File: config.mk
export PLATFORM = asap7
export DESIGN_NAME = alu_share_arbiter
export DESIGN_NICKNAME = d
export VERILOG_FILES = /design/src/rtl/alu_share_arbiter.sv
export SDC_FILE = /design/constraint.sdc
export NUM_CORES = 1
export LEC_CHECK = 0
export ABC_CLOCK_PERIOD_IN_PS = 1455
export BUFFER_PORTS_ARGS = -buffer_cell BUFx3_ASAP7_75t_R
export CAP_MARGIN = 20
export CORE_MARGIN = 2
export CORE_UTILIZATION = 35
export CORNER = TC
export CTS_BUF_LIST = BUFx4_ASAP7_75t_R BUFx8_ASAP7_75t_R
export DETAILED_ROUTE_END_ITERATION = 12
export PLACE_DENSITY = 0.66
export SYNTH_ARGS = -nofsm -noshare
export SYNTH_HDL_FRONTEND = slang
export SYNTH_SLANG_ARGS = --single-unit
File: constraint.sdc
# times in ps, capacitances in fF
create_clock -name clk_i -period 1455 [get_ports clk_i]
set_input_delay 363.75 -clock clk_i [delete_from_list [all_inputs] [get_ports clk_i]]
set_output_delay 363.75 -clock clk_i [all_outputs]
set_load 2 [all_outputs]
File: src/rtl/alu_share_arbiter.sv
// Two-port arbiter in front of one shared 32-bit ALU: latches the winning request, holds the ALU
// inputs for the op latency, then strobes the captured result back. Optional macro: ALU_ARB_FIXED_PRIO_EN.
module alu_share_arbiter #(
  parameter int unsigned MUL_CYCLES = 2
) (
  input  logic        clk_i,
  input  logic        rst_i,
  input  logic        req0_valid_i,
  output logic        req0_ready_o,
  input  logic [31:0] req0_data1_i,
  input  logic [31:0] req0_data2_i,
  input  logic [2:0]  req0_ctrl_i,
  input  logic        req1_valid_i,
  output logic        req1_ready_o,
  input  logic [31:0] req1_data1_i,
  input  logic [31:0] req1_data2_i,
  input  logic [2:0]  req1_ctrl_i,
  output logic        rsp0_valid_o,
  output logic        rsp1_valid_o,
  output logic [31:0] rsp_data_o,
  output logic        rsp_zero_o,
  output logic [31:0] alu_data1_o,
  output logic [31:0] alu_data2_o,
  output logic [2:0]  alu_ctrl_o,
  input  logic [31:0] alu_data_i,
  input  logic        alu_zero_i,
  output logic        busy_o
);

  typedef enum logic [1:0] {S_IDLE, S_EXEC, S_RESP} state_t;

  localparam logic [3:0] LP_MUL_CNT = 4'(MUL_CYCLES);
  localparam logic [2:0] LP_OP_MUL  = 3'b010;

  state_t      r_state;
  state_t      w_state_next;
  logic [31:0] r_op1;
  logic [31:0] r_op2;
  logic [2:0]  r_ctrl;
  logic        r_owner;
  logic [3:0]  r_cnt;
  logic [31:0] r_rsp_data;
  logic        r_rsp_zero;
  logic        w_accept;
  logic        w_grant0;
  logic        w_grant1;
  logic        w_hs;
  logic [31:0] w_sel_d1;
  logic [31:0] w_sel_d2;
  logic [2:0]  w_sel_ctrl;

  assign w_accept = (r_state != S_EXEC);

`ifdef ALU_ARB_FIXED_PRIO_EN
  assign w_grant0 = w_accept & req0_valid_i;
  assign w_grant1 = w_accept & req1_valid_i & ~req0_valid_i;
`else
  logic r_last_grant;
  // On contention the port that did not win last time gets the grant.
  assign w_grant0 = w_accept & req0_valid_i & (~req1_valid_i | r_last_grant);
  assign w_grant1 = w_accept & req1_valid_i & (~req0_valid_i | ~r_last_grant);

  always_ff @(posedge clk_i or posedge rst_i) begin
    if (rst_i) begin
      r_last_grant <= 1'b1;
    end else if (w_hs) begin
      r_last_grant <= w_grant1;
    end
  end
`endif

  assign w_hs       = w_grant0 | w_grant1;
  assign w_sel_d1   = w_grant1 ? req1_data1_i : req0_data1_i;
  assign w_sel_d2   = w_grant1 ? req1_data2_i : req0_data2_i;
  assign w_sel_ctrl = w_grant1 ? req1_ctrl_i  : req0_ctrl_i;

  always_ff @(posedge clk_i or posedge rst_i) begin
    if (rst_i) begin
      r_state <= S_IDLE;
    end else begin
      r_state <= w_state_next;
    end
  end

  always_comb begin
    w_state_next = r_state;
    req0_ready_o = w_grant0;
    req1_ready_o = w_grant1;
    rsp0_valid_o = 1'b0;
    rsp1_valid_o = 1'b0;
    busy_o       = 1'b0;
    case (r_state)
      S_IDLE: begin
        if (w_hs) w_state_next = S_EXEC;
      end
      S_EXEC: begin
        busy_o = 1'b1;
        if (r_cnt == 4'd1) w_state_next = S_RESP;
      end
      S_RESP: begin
        rsp0_valid_o = ~r_owner;
        rsp1_valid_o = r_owner;
        w_state_next = w_hs ? S_EXEC : S_IDLE;
      end
      default: w_state_next = S_IDLE;
    endcase
  end

  // Accept and execute are mutually exclusive, so EXEC takes priority without losing a handshake.
  always_ff @(posedge clk_i or posedge rst_i) begin
    if (rst_i) begin
      r_op1      <= '0;
      r_op2      <= '0;
      r_ctrl     <= '0;
      r_owner    <= 1'b0;
      r_cnt      <= '0;
      r_rsp_data <= '0;
      r_rsp_zero <= 1'b0;
    end else if (r_state == S_EXEC) begin
      r_cnt <= r_cnt - 4'd1;
      if (r_cnt == 4'd1) begin
        r_rsp_data <= alu_data_i;
        r_rsp_zero <= alu_zero_i;
      end
    end else if (w_hs) begin
      r_op1   <= w_sel_d1;
      r_op2   <= w_sel_d2;
      r_ctrl  <= w_sel_ctrl;
      r_owner <= w_grant1;
      r_cnt   <= (w_sel_ctrl == LP_OP_MUL) ? LP_MUL_CNT : 4'd1;
    end
  end

  assign alu_data1_o = r_op1;
  assign alu_data2_o = r_op2;
  assign alu_ctrl_o  = r_ctrl;
  assign rsp_data_o  = r_rsp_data;
  assign rsp_zero_o  = r_rsp_zero;

endmodule

==> results.cfg, run 1 <==
[worst_setup_path]
cp_common_cell = BUFx3
required_ps = 1091
r2r_slack_ps = 964
critPathLaunchType = input pin
crit_type = in2out
crit_path_top_delay_cell = INVx4
slowest_delay_ps = 92
crit_chain = BUFx3 -> INVx1 -> AO221x2 -> BUFx3 -> INVx4 -> BUFx3
endpoint_kind = output port
worst_path_dominant_cell_family = buffers and inverters
crit_buf_inv = 5
path_max_fanout = 70
cp.arrival_ps = 634

[sta]
fmax_ghz = 1.00
hold_viol_final = 0
slew_viol_final = 0
rsz0062_at_grt = false
slew_headroom = 0.123
setup_violations = 0
worst_pin_slew_ps = 281
setup_tns_ps = 0
period_needed_ps = 997
skew_ps = 4.46
timing.final.crit_share = 0.685

[logic_synthesis]
ys_seq_area_frac = 0.491
netlist_area_um2 = 83.3
ys_ff_latch = 108
syn_inst = 628
netlist-cell-type-count = 23
yosysWarningCount = 1
synth.avg_cell_area_um2 = 0.133

[place]
gp_congestion = 0.542
port_buffers = 275
dp_cells = 1086
dp_hpwl_mm = 1.87

[floorplan]
core_um2 = 232
die_y_um = 19.4
placementRows = 56
pin_count = 276
start_util = 0.359
fp.dieW_um = 19.4
die_area_um2 = 377

[power]
vdd_drop_max_mv = 1.58
cellPowerDensity_mw_per_mm2 = 4880
p_leak_nw = 86.1

[route]
ant_nets = 0
wl_per_cell_um = 2.25
vias = 6746
avgViaCountPerCell = 6.12
drc = 0
initialDrtViolationCount = 162
first_pass_iters = 4
drt_wl_total_mm = 2.48

[global_route]
grt_start_max_net_pins = 73
grt_pass1_wl_mm = 3.71
globalRouteOverflowTotal = 0
grt_pass1_vias = 6196
grt_usage = 0.0778

[clock_tree]
cts_max_level = 3
cts_tree = done
clk_path_buf_depth = 2
cts_resized = 0
cts_hold_buffers = 0
clockRootBuffer = BUFx4
clkSinkCount = 108
cts_setup_buffers = 0
cts_made_buffers = 9
clk_latency_ps = 67
clkSlewWorstSetupHoldPaths_ps = 31

[status]
status = completed

[finish]
layout.cells.non_filler = 1102
multi_input_area_um2 = 33.8
final_net_count = 1156
n_antenna_cell = 0
fillers = 1278
drive_gt1_frac = 0.546
regArea_um2 = 40.9
area_delta_synth_final_pct = 37.0

[flow_run]
drv_cap = 0

[min_path]
hp-class = reg2reg
==> stage by stage <==
step / total power (W) / cell area [µm²] / hold WS, ps / utilization / worst slack [ps]
2_1_floorplan: 0.000424 / 88.0 / 56.0 / - / 633
3_3_place_gp: 0.000517 / 112 / 58.4 / 0.485 / 448
3_5_place_dp: 0.000518 / 112 / 59.9 / 0.485 / 449
4_1_cts: 0.000563 / 114 / 58.1 / 0.492 / 450
5_1_grt: 0.000582 / 114 / 61.8 / 0.492 / 434
6_report: 0.000557 / 114 / 57.1 / 0.492 / 458
==> power by group <==
group          switching [W]  internal (W)
logic               0.000160      0.000177
registers          0.0000154      0.000158
clock network      0.0000309     0.0000149
total               0.000206      0.000350
==> cells in the final DEF, fill, tap and decap left out, drive strengths merged <==
cell type	instances
AND2	135
AND3	3
AND4	1
AO21	39
AO22	1
AO221	1
AOI21	3
BUF	290
CKINVDC	1
DFFASRHQN	108
INV	119
NAND2	6
OA21	101
OA211	3
OAI22	1
OR3	66
OR4	1
OR5	2
TIEHI	108
XNOR2	1
==> final timing paths <==
| path | end | depth (start not counted) | startpoint |
|---|---|---|---|
| max in group asynchronous | r_last_grant$_DFFE_PP1P_ | 3 | rst_i |
| hold / removal | alu_ctrl_o[1]$_DFFE_PP0P_ | 1 | alu_ctrl_o[1]$_DFFE_PP0P_ |
| hold reg to reg | alu_ctrl_o[1]$_DFFE_PP0P_ | 1 | alu_ctrl_o[1]$_DFFE_PP0P_ |
| min in group asynchronous | alu_data1_o[3]$_DFFE_PP0P_ | 2 | rst_i |
| setup / recovery | req1_ready_o | 6 | req1_valid_i |
| setup reg to reg | rsp_data_o[1]$_DFFE_PP0P_ | 5 | r_cnt[0]$_DFFE_PP0P_ |
==> cells in the mapped netlist <==
cell type | n | area [µm²]
OA21x2 | 101 | 10.3
INVx3 | 1 | 0.0729
OR3x1 | 66 | 5.77
BUFx3 | 7 | 0.612
OR5x1 | 2 | 0.233
AND4x1 | 1 | 0.102
INVx4 | 1 | 0.0875
INVx1 | 112 | 4.90
AND2x2 | 135 | 11.8
OA211x2 | 3 | 0.350
BUFx2 | 29 | 2.11
OR4x1 | 1 | 0.102
AO21x1 | 39 | 3.41
NAND2x1 | 6 | 0.525
TIEHIx1 | 1 | 0.0437
AND3x1 | 3 | 0.262
AOI21x1 | 3 | 0.350
DFFASRHQNx1 | 108 | 40.9
AO221x1 | 1 | 0.146
XNOR2x2 | 1 | 0.160
OAI22x1 | 1 | 0.146
BUFx6f | 5 | 0.729
AO22x1 | 1 | 0.131
==> worst reg2reg max path, delay by kind of cell (launching register included) <==
| family | cells | stage delay (ps) |
|---|---|---|
| AOI/OAI and AO/OA | 1 | 72 |
| buffers and inverters | 1 | 19 |
| DFF | 1 | 80 |
| and+or+nand+nor | 3 | 303 |
==> state kept, by name (all words and copies together) (netlist names) <==
register / cells
r_cnt: 4
r_owner: 1
alu_ctrl_o: 3
alu_data1_o: 32
rsp_data_o: 32
alu_data2_o: 32
rsp_zero_o: 1
r_last_grant: 1
r_state: 2
==> per-layer routing <==
metal,global-route usage,part of all wire,wire (µm)
M2,0.161,0.37,905
M3,0.129,0.40,995
M4,0.0434,0.12,289
M5,0.0564,0.12,289
M6,0,0,0
M7,0,0,0
==> cell families (layout without fill, tap and decap cells) <==
family / after synthesis / in the layout / synth area share
and+or+nand+nor: 214 / 214 / 0.226
buffers and inverters: 155 / 410 / 0.102
AOI/OAI and AO/OA: 149 / 149 / 0.178
DFF: 108 / 108 / 0.491
other: 1 / 108 / 0.000525
xor gates and xnor gates: 1 / 1 / 0.00193
==> cell type report <==
type                       count  share of cell area
clock buffer                  10             0.00894
timing repair buffer         280               0.215
multi-input combinational    364               0.296
tap                          112              0.0286
inverter                     114              0.0446
tie                          108              0.0414
sequential                   108               0.359
clock inverter                 6             0.00702
(Power assumes the default switching activity.)
==> run 2, diff against run 1 <==
- ABC_AREA: default -> 1
- ABC_CLOCK_PERIOD_IN_PS: 1455 -> 1030
- clock period: 1455 -> 1030 ps (I/O delays scaled with it)
==> results.cfg, run 2 <==
[route]
vias = 6532
drc = 0
ant_nets = 0
initialDrtViolationCount = 109
first_pass_iters = 3
avgViaCountPerCell = 6.18
drt_wl_total_mm = 2.43
wl_m2_um = 912
wl_m3_um = 882
wl_per_cell_um = 2.30
wl_m4_um = 442

[floorplan]
fp.dieW_um = 19.5
pin_count = 276
die_y_um = 19.5
core_um2 = 233
die_area_um2 = 380
start_util = 0.361
placementRows = 56

[logic_synthesis]
yosys.area.top_type = DFFASRHQNx1
ys_seq_area_frac = 0.488
synthFlopType = DFFASRHQNx1
synthTopCellsByCount = 114 x INVx1, 108 x DFFASRHQNx1, 105 x NOR2x1, 69 x AOI21x1, 65 x OAI22x1
ys_ff_latch = 108
netlist.area_leader.share = 0.488
synthMostInstantiatedCell = INVx1
netlist_area_um2 = 83.9
synth.avg_cell_area_um2 = 0.145
netlist-cell-type-count = 23
synth.area.top_cells = DFFASRHQNx1 49%, OAI22x1 11%, NOR2x1 11%, AOI21x1 9.6%, INVx1 5.9%
async_flop_share = 1.00
yosysWarningCount = 1
syn_inst = 579

[finish]
final_net_count = 1111
layout_common_cells = 279 x BUFx3, 113 x INVx1, 108 x DFFASRHQNx1, 108 x TIEHIx1, 105 x NOR2x1
fin_area_um2 = 115
final_common_cell = BUFx3
drive_gt1_frac = 0.327
n_antenna_cell = 0
area_delta_synth_final_pct = 37.1
final_util = 0.494

[place]
gp_congestion = 0.545
postPlaceCellArea_um2 = 113
pre_cts_ws_ps = 336
port_buffers = 275
dp_hpwl_mm = 1.89

[sta]
rsz0062_at_grt = false
slew_headroom = 0.0609
postLayoutSetupSlackWorst_ps = 338
hold_viol_final = 0
timing.final.crit_share = 0.672
skew_ps = 8.41
worst_pin_slew_ps = 301
whs_ps = 55.5
fmax_ghz = 1.44
period_needed_ps = 692
setup_tns_ps = 0
setup_violations = 0
slew_viol_final = 0

[global_route]
grt_start_max_net_pins = 74
grt_pass1_wl_mm = 3.63
grt_usage = 0.0758
globalRouteOverflowTotal = 0
grt_pass1_vias = 5869

[clock_tree]
clkSinkCount = 108
cts_tree = done
cts_max_level = 3
clk_path_buf_depth = 2
clockRootBuffer = BUFx4
clk_latency_ps = 71
cts_hold_buffers = 0
cts_resized = 0
cts_setup_buffers = 0
clkSlewWorstSetupHoldPaths_ps = 36
cts_made_buffers = 9

[worst_setup_path]
critPathLaunchType = input pin
crit_type = in2out
path_max_fanout = 20
endpoint_kind = output port
cp.arrival_ps = 435
required_ps = 773
r2r_slack_ps = 577

[power]
p_leak_nw = 77.6
vdd_drop_max_mv = 1.88
cellPowerDensity_mw_per_mm2 = 6710

[min_path]
hp-class = reg2reg

[status]
status = completed

[flow_run]
drv_cap = 0
run 2: changes by cell type after synthesis, moves of 3 or more:
cell | previous run | this run
BUFx2 | 29 | 8
AOI21x1 | 3 | 69
BUFx3 | 7 | 22
AND2x2 | 135 | 2
OR3x1 | 66 | 2
OA211x2 | 3 | 0
INVx2 | 0 | 3
OAI22x1 | 1 | 65
OA21x2 | 101 | 1
OAI21x1 | 0 | 9
NOR2x1 | 0 | 105
NAND2x1 | 6 | 10
run 2: per-stage QoR:
step	total power, W	std cells
after floorplan	0.000578	686
after global placement	0.000707	1041
after detailed placement	0.000710	1041
after CTS	0.000777	1057
after global routing	0.000805	1057
final	0.000772	1057
run 2: logic make-up (layout without fill, tap and decap cells):
logic type | count (synthesis) | count (layout) | share of synthesized area
compound gates | 183 | 183 | 0.263
other cells | 1 | 108 | 0.000521
buf+inv | 154 | 413 | 0.104
simple gates | 132 | 132 | 0.143
xor+xnor | 1 | 1 | 0.00191
flops | 108 | 108 | 0.488
run 2: critical path, stage by stage:
cell	delay, ps
BUFx3	14
INVx1	13
OAI21x1	38
NOR2x2	66
BUFx3	42
run 2: area by class of cell:
type | instances | area (µm²)
multi-input combinational | 316 | 34.3
inverter | 117 | 5.19
sequential | 108 | 40.9
timing repair buffer | 280 | 24.6
clock inverter | 7 | 1.18
clock buffer | 9 | 0.919
fill | 1253 | 118
tie | 108 | 4.72
tap | 112 | 3.27
run 2: where the power goes:
part | switching (W) | leakage (nW) | internal (W)
registers | 0.0000477 | 18.9 | 0.000218
logic | 0.000241 | 56.6 | 0.000197
clock network | 0.0000476 | 2.12 | 0.0000210
total | 0.000336 | 77.6 | 0.000436
run 2: final timing paths:
| path | startpoint | endpoint | depth (start not counted) |
|---|---|---|---|
| max | req0_valid_i | req1_ready_o | 5 |
| min | alu_data2_o[8]$_DFFE_PP0P_ | alu_data2_o[8]$_DFFE_PP0P_ | 1 |
| max reg2reg | r_state[0]$_DFFE_PP0P_ | alu_data2_o[28]$_DFFE_PP0P_ | 6 |
| min reg2reg | alu_data2_o[8]$_DFFE_PP0P_ | alu_data2_o[8]$_DFFE_PP0P_ | 1 |
| max in group asynchronous | rst_i | r_last_grant$_DFFE_PP1P_ | 3 |
| min in group asynchronous | rst_i | rsp_data_o[30]$_DFFE_PP0P_ | 2 |
run 2: routing by layer:
metal  track usage  up-vias  share of wire
M7               0        -              0
M6               0        0              0
M5          0.0377        2          0.081
M4          0.0613      124           0.18
M3           0.113      499           0.36
M2           0.170     3448           0.37
M1               -     2459              -
==> run 3, diff against run 2 <==
- ABC_CLOCK_PERIOD_IN_PS: 1030 -> 615
- PLACE_DENSITY: 0.66 -> 0.68
- clock period: 1030 -> 615 ps (I/O delays scaled with it)
==> results.cfg, run 3 (synthesis gave the netlist of run 2 again) <==
[worst_setup_path]
endpoint_kind = output port
critPathLaunchType = register
cp.arrival_ps = 295
ff2ff_path_depth = 8
crit_type = reg2out
required_ps = 461
path_max_fanout = 12

[sta]
timing.final.crit_share = 0.729
setup_tns_ps = 0
rsz0062_at_grt = false
skew_ps = 6.09
worst_pin_slew_ps = 363
setup_violations = 0
slew_headroom = -0.135
whs_ps = 55.6
period_needed_ps = 448
slew_viol_final = 38
fmax_ghz = 2.23
hold_viol_final = 0

[flow_run]
drv_cap = 0

[clock_tree]
clk_latency_ps = 69
cts_max_level = 3
cts_resized = 0
cts_hold_buffers = 0
clockRootBuffer = BUFx4
cts_tree = done
cts_made_buffers = 9
clk_path_buf_depth = 2
cts_setup_buffers = 0
clkSinkCount = 108
clkSlewWorstSetupHoldPaths_ps = 33

[global_route]
grt_pass1_wl_mm = 3.67
globalRouteOverflowTotal = 0
grt_pass1_vias = 5968
grt_start_max_net_pins = 68
grt_usage = 0.0765

[status]
status = complete, but fails checks
violations = max-slew violations

[route]
wl_m3_um = 890
avgViaCountPerCell = 6.20
drc = 0
drt_wl_total_mm = 2.43
ant_nets = 0
first_pass_iters = 4
initialDrtViolationCount = 172
vias = 6569
wl_per_cell_um = 2.29
wl_m4_um = 450
wl_m2_um = 894

[finish]
final_net_count = 1113
fillers = 1258
n_antenna_cell = 0
final_common_cell = BUFx3
area_delta_synth_final_pct = 38.1
final_util = 0.498
layout_common_cells = 276 x BUFx3, 113 x INVx1, 108 x DFFASRHQNx1, 108 x TIEHIx1, 105 x NOR2x1
drive_gt1_frac = 0.328

[place]
gp_congestion = 0.540
dp_hpwl_mm = 1.91
port_buffers = 275

[power]
vdd_drop_max_mv = 4.36
clockPowerShare = 0.085
switchingPower_w = 0.000561
power.share.switching = 0.432
seqPwrFrac = 0.343
cellPowerDensity_mw_per_mm2 = 11200
p_leak_nw = 78.7
p_comb_frac = 0.572
p_int_w = 0.000737

[floorplan]
pin_count = 276
fp.dieW_um = 19.5
die_area_um2 = 380
core_um2 = 233
die_y_um = 19.5
placementRows = 56
start_util = 0.361

[min_path]
hp-class = reg2reg
whs_path_depth = 1
run 3: area by class of cell:
class	count	area, µm²	area share
clock inverter	7	1.34	0.0116
timing repair buffer	282	25.3	0.218
tap	112	3.27	0.0282
tie	108	4.72	0.0407
inverter	117	5.19	0.0448
sequential	108	40.9	0.353
clock buffer	9	0.919	0.00792
multi-input combinational	316	34.3	0.295
run 3: worst paths after layout:
| path | slack, ps | endpoint | from |
|---|---|---|---|
| max | 167 | req0_ready_o | r_state[1]$_DFFE_PP0P_ |
| min | 56 | alu_data1_o[25]$_DFFE_PP0P_ | alu_data1_o[25]$_DFFE_PP0P_ |
| max reg2reg | 185 | r_cnt[1]$_DFFE_PP0P_ | r_state[1]$_DFFE_PP0P_ |
| min reg2reg | 56 | alu_data1_o[25]$_DFFE_PP0P_ | alu_data1_o[25]$_DFFE_PP0P_ |
| max in group asynchronous | 366 | alu_data1_o[24]$_DFFE_PP0P_ | rst_i |
| min in group asynchronous | 100 | rsp_data_o[1]$_DFFE_PP0P_ | rst_i |
run 3: power by group through the flow:
| stage | sequential [W] | combinational, W | clock (W) |
|---|---|---|---|
| floorplan | 0.000443 | 0.000525 | 0 |
| global placement | 0.000451 | 0.000732 | 0 |
| detailed placement | 0.000452 | 0.000738 | 0 |
| CTS | 0.000446 | 0.000738 | 0.000113 |
| global route | 0.000451 | 0.000780 | 0.000119 |
| finish | 0.000445 | 0.000743 | 0.000111 |
run 3: worst max-delay path, cell delays in order (launching register included):
cell,delay [ps]
DFFASRHQNx1,78
INVx2,22
NOR2x2,34
OR3x1,52
INVx2,17
BUFx3,22
run 3: metal layers:
layer,track usage,vias up
M7,0,-
M5,0.0388,4
M2,0.171,3447
M4,0.0623,142
M6,0,0
M1,-,2463
M3,0.114,513
run 3: stage by stage:
step	instances	area (µm²)	total power [W]	setup slack [ps]
after floorplan	686	88.6	0.000968	49.7
after global placement	1042	113	0.00118	187
after detailed placement	1043	114	0.00119	186
after CTS	1059	116	0.00130	163
after global routing	1059	116	0.00135	150
final	1059	116	0.00130	167
